File: src/rtl/ika2151_acc_pkg.sv
// Shared constants and types for the ika2151 output accumulator.
// Carrier masks are indexed by algorithm; bit n of an entry marks op n (0=M1..3=C2) as a carrier.
package ika2151_acc_pkg;

  localparam int ACC_W_DEF = 19;

  localparam logic [7:0][3:0] CARRIER_MASK = {
    4'b1111,  // alg 7
    4'b1110,  // alg 6
    4'b1110,  // alg 5
    4'b1100,  // alg 4
    4'b1000,  // alg 3
    4'b1000,  // alg 2
    4'b1000,  // alg 1
    4'b1000   // alg 0
  };

  localparam logic [4:0] SLOT_FIRST      = 5'd0;
  localparam logic [4:0] SLOT_NOISE      = 5'd31;
  localparam logic [4:0] SLOT_L_SH_START = 5'd3;
  localparam logic [4:0] SLOT_L_SH_END   = 5'd15;
  localparam logic [4:0] SLOT_R_SH_START = 5'd19;

  typedef struct packed {
    logic [2:0] expo;
    logic [9:0] mant;
  } flt_t;

endpackage

File: src/rtl/ika2151_acc_fltconv.sv
// Saturates a frame sum to 16 bits and registers its 10-bit mantissa / 3-bit exponent form.
// IKA2151_ACC_PARALLEL_OUT_EN additionally exposes the registered saturated value.
module ika2151_acc_fltconv
  import ika2151_acc_pkg::*;
#(
  parameter int ACC_W = ACC_W_DEF
) (
  input  logic                    clk,
  input  logic                    rst,
  input  logic                    i_latch,
  input  logic signed [ACC_W-1:0] i_sum,
  output flt_t                    o_flt
`ifdef IKA2151_ACC_PARALLEL_OUT_EN
  ,
  output logic signed [15:0]      o_lat
`endif
);

  localparam logic signed [ACC_W-1:0] SAT_MAX = 32767;
  localparam logic signed [ACC_W-1:0] SAT_MIN = -32768;

  logic signed [15:0] sat_v;
  logic [2:0]         lead_n;
  logic [2:0]         e_val;
  flt_t               flt_d, flt_q;

  always_comb begin
    if (i_sum > SAT_MAX) begin
      sat_v = 16'sh7fff;
    end else if (i_sum < SAT_MIN) begin
      sat_v = -16'sh8000;
    end else begin
      sat_v = i_sum[15:0];
    end

    // Highest bit of [14:9] that differs from the sign ends the run of sign copies.
    lead_n = 3'd6;
    for (int i = 0; i < 6; i++) begin
      if (sat_v[9+i] != sat_v[15]) lead_n = 3'(5 - i);
    end
    e_val = 3'd7 - lead_n;

    flt_d = flt_q;
    if (i_latch) begin
      flt_d.expo = e_val;
      flt_d.mant = 10'(sat_v >> (e_val - 3'd1));
    end
  end

  always_ff @(posedge clk) begin
    if (rst) flt_q <= '0;
    else     flt_q <= flt_d;
  end

  assign o_flt = flt_q;

`ifdef IKA2151_ACC_PARALLEL_OUT_EN
  logic signed [15:0] lat_d, lat_q;

  always_comb lat_d = i_latch ? sat_v : lat_q;

  always_ff @(posedge clk) begin
    if (rst) lat_q <= '0;
    else     lat_q <= lat_d;
  end

  assign o_lat = lat_q;
`endif

endmodule

File: src/rtl/ika2151_acc.sv
// Stereo output accumulator: sums carrier outputs per 32-slot frame and shifts float words to the DAC.
// IKA2151_ACC_PARALLEL_OUT_EN adds o_EMU_L/o_EMU_R/o_EMU_VALID parallel outputs.
module ika2151_acc
  import ika2151_acc_pkg::*;
#(
  parameter int ACC_W = ACC_W_DEF
) (
  input  logic               i_EMUCLK,
  input  logic               i_MRST,
  input  logic               i_phi1_NCEN_n,
  input  logic [4:0]         i_SLOT,
  input  logic [2:0]         i_ALG,
  input  logic [1:0]         i_RL,
  input  logic               i_NE,
  input  logic signed [13:0] i_OP_OUT,
  input  logic signed [13:0] i_ACC_NOISE,
  output logic               o_SO,
  output logic               o_SH1,
  output logic               o_SH2
`ifdef IKA2151_ACC_PARALLEL_OUT_EN
  ,
  output logic [15:0]        o_EMU_L,
  output logic [15:0]        o_EMU_R,
  output logic               o_EMU_VALID
`endif
);

  logic                    en;
  logic signed [13:0]      sample;
  logic signed [ACC_W-1:0] sample_ext, contrib_l, contrib_r, sum_l, sum_r;
  logic signed [ACC_W-1:0] acc_l_d, acc_l_q, acc_r_d, acc_r_q;
  logic                    carrier, latch;
  logic                    frame_valid_d, frame_valid_q;
  logic                    so_d, so_q, sh1_d, sh1_q, sh2_d, sh2_q;
  logic [12:0]             word_l, word_r;
  logic [3:0]              idx_l, idx_r;
  flt_t                    flt_l, flt_r;

  always_comb begin
    en         = ~i_phi1_NCEN_n;
    sample     = (i_SLOT == SLOT_NOISE && i_NE) ? i_ACC_NOISE : i_OP_OUT;
    sample_ext = {{(ACC_W-14){sample[13]}}, sample};
    carrier    = CARRIER_MASK[i_ALG][i_SLOT[4:3]];
    contrib_l  = (carrier && i_RL[0]) ? sample_ext : '0;
    contrib_r  = (carrier && i_RL[1]) ? sample_ext : '0;
    sum_l      = ((i_SLOT == SLOT_FIRST) ? '0 : acc_l_q) + contrib_l;
    sum_r      = ((i_SLOT == SLOT_FIRST) ? '0 : acc_r_q) + contrib_r;
    acc_l_d    = en ? sum_l : acc_l_q;
    acc_r_d    = en ? sum_r : acc_r_q;

    // A frame only counts once slot 0 has been seen since reset, so a partial frame is dropped.
    frame_valid_d = frame_valid_q | (en && i_SLOT == SLOT_FIRST);
    latch         = en && (i_SLOT == SLOT_NOISE) && frame_valid_q;

    word_l = flt_l;
    word_r = flt_r;
    idx_l  = 4'(i_SLOT - SLOT_L_SH_START);
    idx_r  = 4'(i_SLOT - SLOT_R_SH_START);

    so_d  = so_q;
    sh1_d = sh1_q;
    sh2_d = sh2_q;
    if (en) begin
      so_d  = 1'b0;
      sh1_d = 1'b0;
      sh2_d = 1'b0;
      if (i_SLOT >= SLOT_L_SH_START && i_SLOT <= SLOT_L_SH_END) begin
        sh1_d = 1'b1;
        so_d  = word_l[idx_l];
      end else if (i_SLOT >= SLOT_R_SH_START) begin
        sh2_d = 1'b1;
        so_d  = word_r[idx_r];
      end
    end
  end

  always_ff @(posedge i_EMUCLK) begin
    if (i_MRST) begin
      acc_l_q       <= '0;
      acc_r_q       <= '0;
      frame_valid_q <= 1'b0;
      so_q          <= 1'b0;
      sh1_q         <= 1'b0;
      sh2_q         <= 1'b0;
    end else begin
      acc_l_q       <= acc_l_d;
      acc_r_q       <= acc_r_d;
      frame_valid_q <= frame_valid_d;
      so_q          <= so_d;
      sh1_q         <= sh1_d;
      sh2_q         <= sh2_d;
    end
  end

  assign o_SO  = so_q;
  assign o_SH1 = sh1_q;
  assign o_SH2 = sh2_q;

`ifdef IKA2151_ACC_PARALLEL_OUT_EN
  logic signed [15:0] lat_l, lat_r;
  logic               emu_valid_d, emu_valid_q;

  ika2151_acc_fltconv #(.ACC_W(ACC_W)) u_conv_l (
    .clk(i_EMUCLK), .rst(i_MRST), .i_latch(latch), .i_sum(sum_l), .o_flt(flt_l), .o_lat(lat_l)
  );
  ika2151_acc_fltconv #(.ACC_W(ACC_W)) u_conv_r (
    .clk(i_EMUCLK), .rst(i_MRST), .i_latch(latch), .i_sum(sum_r), .o_flt(flt_r), .o_lat(lat_r)
  );

  always_comb emu_valid_d = en ? latch : emu_valid_q;

  always_ff @(posedge i_EMUCLK) begin
    if (i_MRST) emu_valid_q <= 1'b0;
    else        emu_valid_q <= emu_valid_d;
  end

  assign o_EMU_L     = lat_l;
  assign o_EMU_R     = lat_r;
  assign o_EMU_VALID = emu_valid_q;
`else
  ika2151_acc_fltconv #(.ACC_W(ACC_W)) u_conv_l (
    .clk(i_EMUCLK), .rst(i_MRST), .i_latch(latch), .i_sum(sum_l), .o_flt(flt_l)
  );
  ika2151_acc_fltconv #(.ACC_W(ACC_W)) u_conv_r (
    .clk(i_EMUCLK), .rst(i_MRST), .i_latch(latch), .i_sum(sum_r), .o_flt(flt_r)
  );
`endif

endmodule

File: config.mk
export PLATFORM = ihp-sg13g2
export DESIGN_NAME = ika2151_acc
export DESIGN_NICKNAME = d
export VERILOG_FILES = /design/src/rtl/ika2151_acc_pkg.sv /design/src/rtl/ika2151_acc_fltconv.sv /design/src/rtl/ika2151_acc.sv
export SDC_FILE = /design/constraint.sdc
export NUM_CORES = 1
export LEC_CHECK = 0
export BUFFER_PORTS_ARGS = -buffer_cell sg13g2_buf_2
export CAP_MARGIN = 20
export CORE_MARGIN = 24
export CORE_UTILIZATION = 60
export DETAILED_ROUTE_END_ITERATION = 10
export GPL_TIMING_DRIVEN = 0
export PLACE_DENSITY_LB_ADDON = 0.15
export SYNTH_ARGS = -nofsm -noshare
export SYNTH_HDL_FRONTEND = slang
export SYNTH_HIERARCHICAL = 1
export SYNTH_SLANG_ARGS = --single-unit
File: constraint.sdc
create_clock -name i_EMUCLK -period 3.7 [get_ports i_EMUCLK]
set_input_delay 0 -clock i_EMUCLK [delete_from_list [all_inputs] [get_ports i_EMUCLK]]
set_output_delay 0 -clock i_EMUCLK [all_outputs]
set_load 0.1 [all_outputs]
# Yosys cells after proc, flatten, opt, wreduce, memory -nomap -nowiden
# Memories as Yosys holds them, arrays and structs flattened.
# Index checks and enable logic that the tools add are counted.
dict set report op_classes {
  n_mux 33
  n_lt_le_gt_ge 11
  add_sub_neg 8
  n_bitwise 2
  eq_ne 13
  n_shift 2
  reduce_logical 8
}
# op count
set ops {}
lappend ops {{2-to-1 mux 19 bit} 4}
lappend ops {{2-to-1 mux 16 bit} 4}
lappend ops {{adder 19 bit} 2}
lappend ops {{greater-than comparator 19 x 16 -> 1 bit, second input constant} 2}
lappend ops {{less-than comparator 19 x 16 -> 1 bit, second input constant} 2}
lappend ops {{>> shifter 16 x 3 -> 10 bit} 2}
lappend ops {{2-to-1 mux 3 bit} 8}
lappend ops {{2-to-1 mux 14 bit} 1}
lappend ops {{inequality test 1 bit} 12}
lappend ops {{less-than comparator 4 x 5 -> 1 bit, second input constant} 2}
lappend ops {{binary-select mux 1 bit (select 4 bit)} 2}
lappend ops {{2-to-1 mux 1 bit} 8}
lappend ops {{2-to-1 mux 2 bit} 4}
lappend ops {{subtractor 4 x 2 -> 4 bit, second input constant} 2}
lappend ops {{logical AND 1 bit} 7}
lappend ops {{subtractor 3 x 1 -> 3 bit, second input constant} 2}
lappend ops {{subtractor 3 bit, first input constant} 2}
lappend ops {{== test 5 bit, second input constant} 1}
lappend ops {{greater-or-equal comparator 5 x 2 -> 1 bit, second input constant} 1}
lappend ops {{greater-or-equal comparator 5 bit, second input constant} 1}
lappend ops {{<= comparator 5 x 4 -> 1 bit, second input constant} 1}
lappend ops {{logical NOT 5 bit} 1}
lappend ops {{less-than comparator 3 x 4 -> 1 bit, second input constant} 1}
lappend ops {{2-to-1 mux 4 bit} 1}
lappend ops {{4 further kinds} 4}
dict set report totals {
  n_memories 1
  input_bits 42
  wordCells 88
  mem_bits_ro 32
  out_inout_bits 3
  ff_bits 68
}
# name depth width rd rd_clocked_by_memory_dff wr line_no
set memory_table {}
lappend memory_table {{(no name shown)} 8 4 1 0 0 ika2151_acc.sv:43} ;# carrier = CARRIER_MASK[i_ALG][i_SLOT[4:3]];

# Logic depth before layout (Yosys ltp)
# Gate-level depths: netlist of run 1.
dict set report logic_depth {
  ltp_word 20
  mapped_depth 28
  depth_no_buf 19
}

# By module
# Netlist of run 1, hierarchy kept.
# module seq_area_each_um2 area_per_inst_um2 cells_each instances
set modules_own_cells {}
lappend modules_own_cells {ika2151_acc 2057.5 11725.2 1034 1}
lappend modules_own_cells {ika2151_acc_fltconv 636.9 2287.6 167 2}

# Worst setup path before layout of run 1
# OpenSTA, ideal clock, no wires.
dict set report synth_path {
  kind {input-to-reg}
  startpoint {in i_SLOT[1]}
  endpoint {reg u_conv_r.flt_q, in the netlist u_conv_r/o_flt[1]}
  arrival_ns 3.245
  required_time_ns 3.578
  n_path_buf 8
  setup_time_ns 0.122
  path_slack_ns 0.333
  cell_stages 27
  path_cell_list {buf_8 > and3_1 > buf_8 > buf_16 > nand3_1 > a221oi_1 > xnor2_1 > nand2_2 > o21ai_1 > a22oi_1 > buf_4 > o21ai_1 > buf_4 > and4_2 > nor4_1 > a221oi_1 > and4_1 > buf_1 > and2_1 > a22oi_1 > or2_1 > buf_2 > xnor2_1 > buf_8 > mux2_1 > a22oi_1 > nand2_1}
}
dict set report synth_via {
  elab_chain_len 18
  word_cells_on_any_way 28
  classes_between {add/sub: 3; order compare: 2; eq/ne: 7; shift: 1; mux: 11; reduce/logical: 4}
}
# element line_no
set synth_lines {}
lappend synth_lines {{from (decl)} ika2151_acc.sv:11} ;# input logic [4:0] i_SLOT,
lappend synth_lines {{== test 5 bit} ika2151_acc.sv:41} ;# sample = (i_SLOT == SLOT_NOISE && i_NE) ? i_ACC_NOISE : i_OP_OUT;
lappend synth_lines {{logical AND 1 bit} ika2151_acc.sv:41}
lappend synth_lines {{2-to-1 mux 14 bit} ika2151_acc.sv:41}
lappend synth_lines {{2-to-1 mux 19 bit} ika2151_acc.sv:45} ;# contrib_r = (carrier && i_RL[1]) ? sample_ext : '0;
lappend synth_lines {{adder 19 bit *} ika2151_acc.sv:47} ;# sum_r = ((i_SLOT == SLOT_FIRST) ? '0 : acc_r_q) + contrib_r;
lappend synth_lines {{via sum_r[18]} ika2151_acc.sv:30} ;# logic signed [ACC_W-1:0] sample_ext, contrib_l, contrib_r, sum_l, sum_r;
lappend synth_lines {{less-than comparator 19 x 16 -> 1 bit} ika2151_acc_fltconv.sv:30} ;# end else if (i_sum < SAT_MIN) begin
lappend synth_lines {{2-to-1 mux 16 bit} ika2151_acc_fltconv.sv:30}
lappend synth_lines {{2-to-1 mux 16 bit *} ika2151_acc_fltconv.sv:28} ;# if (i_sum > SAT_MAX) begin
lappend synth_lines {{inequality test 1 bit} ika2151_acc_fltconv.sv:39} ;# if (sat_v[9+i] != sat_v[15]) lead_n = 3'(5 - i);
lappend synth_lines {{2-to-1 mux 2 bit (2 in series)} ika2151_acc_fltconv.sv:39}
lappend synth_lines {{2-to-1 mux 3 bit (4 in series)} ika2151_acc_fltconv.sv:39}
lappend synth_lines {{subtractor 3 bit} ika2151_acc_fltconv.sv:41} ;# e_val = 3'd7 - lead_n;
lappend synth_lines {{subtractor 3 x 1 -> 3 bit} ika2151_acc_fltconv.sv:46} ;# flt_d.mant = 10'(sat_v >> (e_val - 3'd1));
lappend synth_lines {{>> shifter 16 x 3 -> 10 bit *} ika2151_acc_fltconv.sv:46}
lappend synth_lines {{to (signal assigned)} ika2151_acc_fltconv.sv:52} ;# else flt_q <= flt_d;
lappend synth_lines {{to (decl)} ika2151_acc_fltconv.sv:25} ;# flt_t flt_d, flt_q;
# Mark *: on every way through the listed nets, which the timed path passes. The rest lies on a longest branch.
# A chain may end at the register's enable or synchronous reset.

# Final worst setup path of run 1
dict set report layout_path {
  startpoint {reg acc_l_q[1]}
  endpoint {reg acc_l_q[18]}
}
dict set report layout_via {
  elab_chain_len 2
}
# element line_no
set layout_lines {}
lappend layout_lines {{from (decl)} ika2151_acc.sv:31} ;# logic signed [ACC_W-1:0] acc_l_d, acc_l_q, acc_r_d, acc_r_q;
lappend layout_lines {{from (signal assigned)} ika2151_acc.sv:86} ;# acc_l_q <= acc_l_d;
lappend layout_lines {{2-to-1 mux 19 bit} ika2151_acc.sv:46} ;# sum_l = ((i_SLOT == SLOT_FIRST) ? '0 : acc_l_q) + contrib_l;
lappend layout_lines {{adder 19 bit} ika2151_acc.sv:46}
# Every way passes these cells.

==> results.md, run 1 <==
- Root buffer cell: buf_8
- First-pass GRT wire length: 71400 um
- Layout Cells excl Fill: 1700
- Most frequent cells in the layout: buf_1 (229), nand2_1 (154), o21ai_1 (133)
- Failing checks: max-fanout violations, negative setup slack
- Clock transition at the registers of the reported paths: ~0.030 ns
- Final setup vio count: 1
- Net switching power: 0.936 mW
- Critical path type: reg2reg
- Worst hold path depth: 5
- DIE HEIGHT: ~210 um
- Clock skew: ~0.015 ns
- Cells after DPL: approximately 1600
- Htree depth: 4
- R2R Setup Slk: -0.009 ns
- Post-synth top area cell: dfrbpq_1
- R2R Path Start: acc_l_q[1]
- CTS Buffer Depth: 2
- Routed wl Metal3: ~20000 um
- Final Cycle Share: 1.00
- Top FF cell, synth: dfrbpq_1
- Syn-to-layout area delta: 22.5%
- Antenna-violating nets left: 0
- Clock buffer count from CTS: 17
- Total die area: ~45000 um^2
- DR iter-0 viols: about 1200
- Grt Metal3 use: 0.209
- Vias: around 12000
- Slew HR: 0.814
- Most Crowded Layer GR: Metal2
- Worst-skew pair later-pin latency: 0.31 ns
- Register bit total from synthesis: 68
- Clock Power Share: 0.306
- Max-slew violation count: 0
- Largest net degree at the start of global routing: 17
- Gate power share: 0.361
- Gr usage total: 0.136
- N_taps: 0
- Netlist Area Pre-Place: about 16000 um^2
- Synth top area cells: dfrbpq_1 (20%), o21ai_1 (7.4%), nand2_1 (6.9%), nor2_1 (6.0%), a21oi_1 (5.5%)
- Wirelength per Cell: approximately 29 um
- Metal4 wire len: 6600 um
- WL final: between 40000 and 50000 um
- Int Pwr: between 2 and 2.5 mW
- Post-route DRC: 0
- CTS sink count: between 60 and 70
- Syn avg cell area: between 10 and 15 um^2
- Global routing usage on Metal2: 0.325
- Final Hold Fails: 0
- Pwr Density: around 160 nW/um^2
- HPWL after DPL: around 36000 um
- TritonRoute pass-1 iters: 5
- Largest fanout on the critical path: 8
- Setup TNS: -0.00871 ns
- Maximum VDD drop: roughly 3.6 mV
- Synth unique cells: 39
- Part of the power in registers: 0.333
- Crit path largest cell delay: roughly 0.20 ns
- Share of layout cells above drive strength 1: 0.121
- Worst Hold Class: in2reg
- Top cell type's share of synthesized area: 0.204
- Metal4 Resource Use GR: 0.0218
- Final min period: approximately 3.7 ns
- Worst EP required: slightly below 4 ns
- Vias in the first global route: 10614
- Max-fanout violation count: 1
- Antenna violations before repair: 0
- Metal2 wire length: approximately 21000 um
- Register-to-Register Path Depth: 37
- Max stage delay cell, worst path: o21ai_1
- Ys Warns: 5
- Register area share after synthesis: 0.204
- RSZ-0062 raised after global routing: yes
- Outcome: finished, violations left
- Worst Max-Slew Pin Slew: about 0.47 ns
- Initial Util: 0.624
- Hold endpoint: o_SH1
- Critical path's most frequent cell: buf_1
- Leak Pwr: roughly 510 nW
- Switch share: 0.300
- CTS tree: built
- Fmax: around 0.27 GHz
- Antenna cell count: 0
- Post-Syn Instances: 1368
- Hold path start: i_SLOT[4]
- # rows: 42
- Worst Setup End Kind: register
- Post-route worst setup slack: -0.00871 ns
- Vias per inst: 6.96
- Max-Cap Viols: 0
- RR Endpoint: acc_l_q[18]
- GP Congestion: between 0.5 and 0.6
- Final global-route overflow total: 0
- Top Ports: 45
- DIE WIDTH: approximately 210 um
- Startpoint types: register
- Arrival time worst endpoint: a little under 4 ns
- Layout Nets: 1732
- Port bufs: 36
- Core area: around 26000 um^2
- Most common cell after layout, fill and taps aside: buf_1
==> worst max-delay path: cells and delay by family, from the launching register on <==
| kind | cells | cell delay (ns) |
|---|---|---|
| compound gates | 7 | 0.86 |
| buf+inv | 26 | 1.99 |
| flops | 1 | 0.17 |
| mux | 1 | 0.20 |
| simple gates | 3 | 0.37 |
==> logic make-up (layout without fill, tap and decap cells) <==
group / after synthesis / after routing / share of synthesized area
and+or+nand+nor: 639 / 639 / 0.350
AOI/OAI and AO/OA: 365 / 365 / 0.233
buffers and inverters: 179 / 446 / 0.0900
DFF: 68 / 68 / 0.204
xor gates and xnor gates: 61 / 61 / 0.0543
muxes: 53 / 53 / 0.0676
other: 3 / 68 / 0.00134
==> metal layers <==
| metal | part of all wire | vias up |
|---|---|---|
| Metal4 | 0.14 | 33 |
| Metal5 | 0.0056 | - |
| Metal2 | 0.44 | 5363 |
| Metal1 | - | 5503 |
| Metal3 | 0.42 | 926 |
==> stage by stage <==
stage	power (mW)	hold WS (ns)	worst slack (ns)	util	cell area, um^2
after floorplan	1.74	0.0527	0.333	-	16800
after global placement	1.92	0.281	-0.581	0.654	17100
after detailed placement	1.97	0.230	-2.13	0.677	17700
after CTS	2.99	0.0485	0.000571	0.727	19000
after global routing	3.24	0.0248	-0.212	0.764	20000
final	3.12	0.0578	-0.00871	0.764	20000
==> power groups by stage <==
stage	Clock, mW	Sequential, mW	Combinational, mW
after floorplan	0	1.05	0.696
after global placement	0	1.05	0.879
after detailed placement	0	1.05	0.926
after CTS	0.964	1.04	0.992
after global routing	0.998	1.04	1.20
final	0.956	1.04	1.13
==> sequential cells by signal, summed over array words and instances, names as in the netlist <==
name / count
o_SH2: 1
acc_r_q: 19
u_conv_r/o_flt: 13
o_SO: 1
acc_l_q: 19
frame_valid_q: 1
u_conv_l/o_flt: 13
o_SH1: 1
==> cell usage after synthesis (6+ instances only) <==
cell	instances
a21o_1	29
a21oi_1	99
a221oi_1	51
a22oi_1	51
and2_1	49
and3_1	23
and4_1	12
buf_1	91
buf_2	27
buf_4	9
buf_8	6
dfrbpq_1	68
inv_1	45
mux2_1	46
mux4_1	7
nand2_1	156
nand2b_1	20
nand3_1	79
nand3b_1	14
nand4_1	19
nor2_1	134
nor2b_1	21
nor3_1	47
nor4_1	18
o21ai_1	133
or2_1	19
or3_1	8
xnor2_1	46
xor2_1	15
==> layout make-up <==
| type | count | area [um^2] |
|---|---|---|
| Buffer | 131 | 1280 |
| Clock buffer | 17 | 749 |
| Clock inverter | 12 | 65.3 |
| Fill cell | 1246 | 6170 |
| Inverter | 45 | 247 |
| Multi-Input combinational cell | 1118 | 11600 |
| Sequential cell | 68 | 3330 |
| Tie cell | 68 | 494 |
| Timing Repair Buffer | 241 | 2200 |
==> timing repair <==
item / 4_1_cts / 5_1_grt
endpoints found under the hold margin: 2 / 0
hold buffers: 2 / 0
pin swaps: 23 / 60
resized for setup: 53 / 71
setup buffers: 36 / 86
endpoints found under the setup margin: 29 / 18
==> how the worst max path moves through the flow <==
stage,startpoint,end,slack (ns),cells past startpoint
after floorplan,i_SLOT[1],u_conv_r/o_flt[1],0.33,27
after global placement,i_SLOT[3],u_conv_r/o_flt[7],-0.58,22
after detailed placement,i_SLOT[4],u_conv_r/o_flt[7],-2.13,31
after CTS,acc_l_q[1],u_conv_l/o_flt[0],0.0006,27
after global routing,acc_l_q[1],acc_l_q[18],-0.21,37
final,acc_l_q[1],acc_l_q[18],-0.009,37
No activity file was read; power rests on OpenSTA's default activity.
==> inputs of run 2 (changes only) <==
--- a/config.mk
+++ b/config.mk
@@ -5,9 +5,10 @@
 export SDC_FILE = /design/constraint.sdc
 export NUM_CORES = 1
 export LEC_CHECK = 0
+export ABC_AREA = 1
 export BUFFER_PORTS_ARGS = -buffer_cell sg13g2_buf_2
 export CAP_MARGIN = 20
-export CORE_MARGIN = 24
+export CORE_MARGIN = 20
 export CORE_UTILIZATION = 60
 export DETAILED_ROUTE_END_ITERATION = 10
 export GPL_TIMING_DRIVEN = 0
==> results.md, run 2 <==
- Pwr Density: roughly 220 nW/um^2
- Antenna cell count: 0
- Routed wl Metal3: 15400 um
- Post-route DRC: 0
- First-pass GRT wire length: 47300 um
- Final setup vio count: 18
- Worst Hold Class: in2reg
- CTS Buffer Depth: 2
- Maximum VDD drop: ~4.7 mV
- CTS tree: built
- Antenna-violating nets left: 0
- HPWL after DPL: 20500 um
- DIE HEIGHT: ~180 um
- Metal2 wire length: 16500 um
- Vias in the first global route: roughly 7500
- Synth unique cells: 36
- Post-synth top area cell: dfrbpq_1
- Largest regs: acc_l_q (19), acc_r_q (19)
- Cells after DPL: approximately 1200
- Worst Setup End Kind: register
- DIE WIDTH: 182 um
- Top cells by count, synth: nand2_1 (182), inv_1 (126), o21ai_1 (123), a21oi_1 (86), nand3_1 (75)
- Slew HR: 0.889
- Largest fanout on the critical path: 8
- Antenna violations before repair: 0
- Syn avg cell area: roughly 12 um^2
- Failing checks: max-fanout violations, negative setup slack
- Port bufs: 44
- Top Ports: 45
- Vias: roughly 9400
- Crit path largest cell delay: 0.23 ns
- Final Cycle Share: 1.06
- Synth top area cells: dfrbpq_1 (28%), nand2_1 (11%), o21ai_1 (9.3%), a21oi_1 (6.5%), nand2_2 (6.0%)
- Largest net degree at the start of global routing: 17
- Leak Pwr: roughly 330 nW
- Clock skew: roughly 0.0076 ns
- RSZ-0062 raised after global routing: yes
- Most common cell after layout, fill and taps aside: buf_1
- Register area share after synthesis: 0.277
- Worst Path Buf+Inv: 6
- Worst Max-Slew Pin Slew: ~0.28 ns
- Startpoint types: register
- Register bit total from synthesis: 68
- Root buffer cell: buf_8
- Total die area: 33000 um^2
- Syn-to-layout area delta: 37.5%
- Netlist Area Pre-Place: 12000 um^2
- Final global-route overflow total: 0
- Register area: roughly 3300 um^2
- Gr usage total: 0.122
- Max-Cap Viols: 0
- Share of layout cells above drive strength 1: 0.206
- Layout Nets: about 1500
- Post-Syn Instances: about 1000
- Metal4 wire len: 8000 um
- WHS: approximately 0.050 ns
- CTS sink count: 68
- Wirelength per Cell: ~28 um
- Fillers: around 610
- Clock buffer count from CTS: 17
- N_taps: 0
- Top cell type's share of synthesized area: 0.277
- Fmax: approximately 0.26 GHz
- Max-slew violation count: 0
- Final core utilization: 0.861
- Arrival time worst endpoint: 4.08 ns
- Most frequent cells in the layout: buf_1 (240), nand2_1 (141), inv_1 (128)
- Cell family with most CP delay: simple AND/OR/NAND/NOR gates
- Multi-input gate area: roughly 7600 um^2
- Vias per inst: 6.61
- Final Hold Fails: 0
- DR iter-0 viols: between 1000 and 1500
- Post-route worst setup slack: -0.218 ns
- WL final: approximately 40000 um
- Htree depth: 4
- Worst-skew pair later-pin latency: approximately 0.3 ns
- Ys Warns: 5
- Clock transition at the registers of the reported paths: around 0.030 ns
- Final min period: ~3.9 ns
- TritonRoute pass-1 iters: 5
- Max-fanout violation count: 1
- Initial Util: 0.626
- Outcome: finished, violations left
- Critical path type: reg2reg
- Max stage delay cell, worst path: o21ai_1
- Top FF cell, synth: dfrbpq_1
- Critical path's most frequent cell: nand2_2
- Core area: 19200 um^2
- Layout Cells excl Fill: ~1400
- GP Congestion: 0.576
- Worst EP required: 3.87 ns
- # rows: 36
- Count leader, synth: nand2_1
-- run 2: changes by cell type after synthesis, moves of 24 or more --
cell	previous run	this run
mux2_1	46	11
a21o_1	29	3
a22oi_1	51	15
inv_1	45	126
nand2_1	156	182
nor3_1	47	9
nor2_1	134	71
and2_1	49	4
a221oi_1	51	1
nand2_2	3	66
buf_1	91	23
buf_2	27	3
-- run 2: per-stage QoR --
step	setup TNS (ns)	power [mW]	setup slack [ns]	cell area, um^2
finish	-2.79	3.64	-0.218	16500
global route	-5.67	3.76	-0.374	16500
CTS	-0.00230	3.08	-0.00230	15000
detailed placement	-23.23	2.08	-1.24	13200
global placement	-0.763	2.03	-0.0709	12900
floorplan	0	1.86	0.521	12500
-- run 2: area by class of cell --
class	count	area share
repair buffers	303	0.176
plain buffers	42	0.0340
flip-flops and latches	68	0.201
clock inverters	12	0.00395
tie cells	68	0.0298
clock buffers	17	0.0453
multi-input cells	781	0.459
inverters	134	0.0509
-- run 2: worst min-delay path: cells and delay by family --
kind                   cells  cell delay, ns
AO/OA/AOI/OAI              3            0.17
buffers and inverters      1            0.08
AND/OR/NAND/NOR            1            0.06
-- run 2: cells by family (layout without fill, tap and decap cells) --
group | after synthesis | in the layout | share of synthesized area
other cells | 3 | 68 | 0.00181
xor+xnor | 53 | 53 | 0.0640
buf+inv | 178 | 508 | 0.112
simple gates | 479 | 479 | 0.341
flops | 68 | 68 | 0.277
compound gates | 238 | 238 | 0.188
mux | 11 | 11 | 0.0166
-- run 2: final timing paths --
kind	cells past startpoint	slack (ns)	end	from
max	43	-0.22	u_conv_l/o_flt[7]	acc_l_q[0]
max reg2reg	43	-0.22	u_conv_l/o_flt[7]	acc_l_q[0]
min reg2reg	2	0.32	u_conv_r/o_flt[4]	u_conv_r/o_flt[4]
min	5	0.05	o_SO	i_SLOT[4]
-- run 2: per-layer routing --
| metal | GRT usage | part of all wire | up-vias |
|---|---|---|---|
| Metal2 | 0.307 | 0.41 | 4146 |
| Metal3 | 0.181 | 0.38 | 1107 |
| Metal5 | 0 | 0.0064 | - |
| Metal4 | 0.0178 | 0.20 | 70 |
| Metal1 | - | - | 4097 |
-- run 2: where the power goes --
part	total [mW]	internal (mW)	switching, mW
registers	1.05	1.04	0.0159
clock network	0.960	0.656	0.303
logic	1.63	0.705	0.926
total	3.64	2.40	1.25
-- run 2: timing repair --
action	CTS	global route
setup buffers	114	127
hold buffers	3	1
setup endpoints to repair	24	24
hold endpoints to repair	6	2
gates resized for setup	35	136
pin swaps	20	82
gates cloned	0	0
==> inputs of run 3 (changes only) <==
--- a/config.mk
+++ b/config.mk
@@ -5,7 +5,6 @@
 export SDC_FILE = /design/constraint.sdc
 export NUM_CORES = 1
 export LEC_CHECK = 0
-export ABC_AREA = 1
 export BUFFER_PORTS_ARGS = -buffer_cell sg13g2_buf_2
 export CAP_MARGIN = 20
 export CORE_MARGIN = 20
@@ -13,6 +12,7 @@
 export DETAILED_ROUTE_END_ITERATION = 10
 export GPL_TIMING_DRIVEN = 0
 export PLACE_DENSITY_LB_ADDON = 0.15
+export RECOVER_POWER = 100
 export SYNTH_ARGS = -nofsm -noshare
 export SYNTH_HDL_FRONTEND = slang
 export SYNTH_HIERARCHICAL = 1
==> results.md, run 3 (synthesized netlist as in run 1, its figures left out) <==
- Outcome: finished, violations left
- Failing checks: max-fanout violations
- # rows: 42
- Clock skew: around 0.012 ns
- CTS sink count: 68
- Initial Util: 0.624
- Vias per inst: between 7 and 8
- Design Power: between 3 and 4 mW
- Syn-to-layout area delta: 22.6%
- Net switching power: 0.955 mW
- Slew HR: 0.763
- Core area: between 20000 and 30000 um^2
- Vias: 11984
- Final Hold Fails: 0
- Worst-skew pair later-pin latency: roughly 0.3 ns
- Share of layout cells above drive strength 1: 0.113
- Vias in the first global route: around 11000
- Critical path's most frequent cell: a22oi_1
- WL final: about 49000 um
- Root buffer cell: buf_8
- Post-Layout Inst Area: roughly 20000 um^2
- Setup TNS: 0 ns
- Int Pwr: around 2.2 mW
- Fmax: roughly 0.27 GHz
- Final min period: roughly 3.7 ns
- Most frequent cells in the layout: buf_1 (244), nand2_1 (152), o21ai_1 (133)
- GP Congestion: 0.537
- Cell family with most CP delay: compound AO/OA/AOI/OAI gates
- Max-slew violation count: 0
- Gate power share: 0.363
- Clock transition at the registers of the reported paths: ~0.030 ns
- TritonRoute pass-1 iters: 6
- Top Ports: 45
- Port bufs: 36
- Pwr Density: between 150 and 200 nW/um^2
- Post-route DRC: 0
- Total die area: between 40000 and 50000 um^2
- CTS tree: built
- CTS Buffer Depth: 2
- Worst EP required: around 3.9 ns
- Critical path type: reg2reg
- Worst Setup End Kind: register
- Layout Nets: between 1500 and 2000
- Worst-path cell chain: buf_2 > buf_4 > a22oi_1 > o21ai_1 > nand4_1 > a21oi_1 > a22oi_1 > a21o_2 > a21o_1 > o21ai_1 > buf_2 > buf_1 > mux2_1 > a21oi_2 > and4_2 > a22oi_1 > nand2b_2 > nand2_2 > buf_8 > buf_4 > xnor2_1 > nand3_1 > a22oi_1 > a21o_1
- Most common cell after layout, fill and taps aside: buf_1
- Crit path largest cell delay: slightly below 0.3 ns
- DR iter-0 viols: 1375
- Gr usage total: 0.145
- Arrival time worst endpoint: approximately 3.9 ns
- Worst Path Buf+Inv: 6
- Switch share: 0.304
- Worst Max-Slew Pin Slew: slightly below 0.6 ns
- Max-fanout violation count: 1
- N_taps: 0
- Largest regs: acc_l_q (19), acc_r_q (19)
- DIE HEIGHT: 205 um
- Htree depth: 4
- Max-Cap Viols: 0
- Worst Hold Class: in2reg
- Wirelength per Cell: between 20 and 30 um
- Clock Power Share: 0.307
- Maximum VDD drop: about 5.3 mV
- Part of the power in registers: 0.331
- Max stage delay cell, worst path: and4_2
- Startpoint types: register
- Final setup vio count: 0
- Clock buffer count from CTS: 17
- Antenna cell count: 0
- Final Cycle Share: 0.993
- Antenna violations before repair: 0
- Cell Area, Placed: around 18000 um^2
- Leak Pwr: ~500 nW
- HPWL after DPL: 36000 um
- DIE WIDTH: roughly 200 um
- First-pass GRT wire length: slightly above 70000 um
- Largest net degree at the start of global routing: 17
- Largest fanout on the critical path: 8
- Final global-route overflow total: 0
- Antenna-violating nets left: 0
-- run 3: cell count changes in the layout (fill, tap and decap cells not counted), moves of 23 or more --
cell	change
mux2_1	+36
nor3_1	+38
xnor2_1	+23
buf_2	+25
a221oi_1	+50
nor2_1	+65
a22oi_1	+36
a21o_1	+25
and2_1	+44
nand2_2	-100
inv_1	-71
-- run 3: routing by layer --
layer | share of wire | routed length, um | GRT usage | vias up
Metal1 | - | - | - | 5508
Metal5 | 0.0054 | 264 | 0 | -
Metal2 | 0.43 | 21200 | 0.347 | 5413
Metal4 | 0.14 | 6850 | 0.0201 | 56
Metal3 | 0.42 | 20700 | 0.227 | 1007
-- run 3: power groups by stage --
stage	clock network, mW	logic (mW)	registers (mW)
2_1_floorplan	0	0.696	1.05
3_3_place_gp	0	0.879	1.05
3_5_place_dp	0	0.926	1.05
4_1_cts	0.966	0.984	1.04
5_1_grt	1.00	1.21	1.04
6_report	0.963	1.14	1.04
-- run 3: worst paths after layout --
path                startpoint                 to  slack (ns)  depth (start not counted)
max                 acc_l_q[1]  u_conv_l/o_flt[4]        0.03                         24
min                  i_SLOT[4]               o_SO        0.08                          6
max reg2reg         acc_l_q[1]  u_conv_l/o_flt[4]        0.03                         24
min reg2reg  u_conv_r/o_flt[9]  u_conv_r/o_flt[9]        0.31                          2
-- run 3: per-stage QoR --
stage	utilization	std cells	setup slack [ns]	hold WS, ns
global placement	0.654	1469	-0.577	0.280
global route	0.764	1706	-0.144	0.0786
detailed placement	0.677	1551	-2.12	0.230
floorplan	-	1433	0.333	0.0527
finish	0.764	1706	0.0271	0.0843
CTS	0.727	1616	-0.0119	0.0293
-- run 3: tightest hold or removal path, stage by stage --
cell     delay (ns)
buf_4          0.06
buf_8          0.09
mux4_1         0.09
nor2_1         0.03
a21oi_1        0.05
nor2_1         0.03
-- run 3: cell type report --
cell class / count / area, um^2
Buffer: 130 / 1250
Clock buffer: 17 / 749
Clock inverter: 12 / 65.3
Fill cell: 1253 / 6160
Inverter: 45 / 245
Multi-Input combinational cell: 1118 / 11600
Sequential cell: 68 / 3330
Tie cell: 68 / 494
Timing Repair Buffer: 248 / 2260
-- run 3: what timing repair did --
action,CTS,global route
pin swaps,23,58
gates resized for setup,53,65
hold buffers,2,1
endpoints found under the hold margin,2,1
endpoints found under the setup margin,29,18
setup buffers,36,91
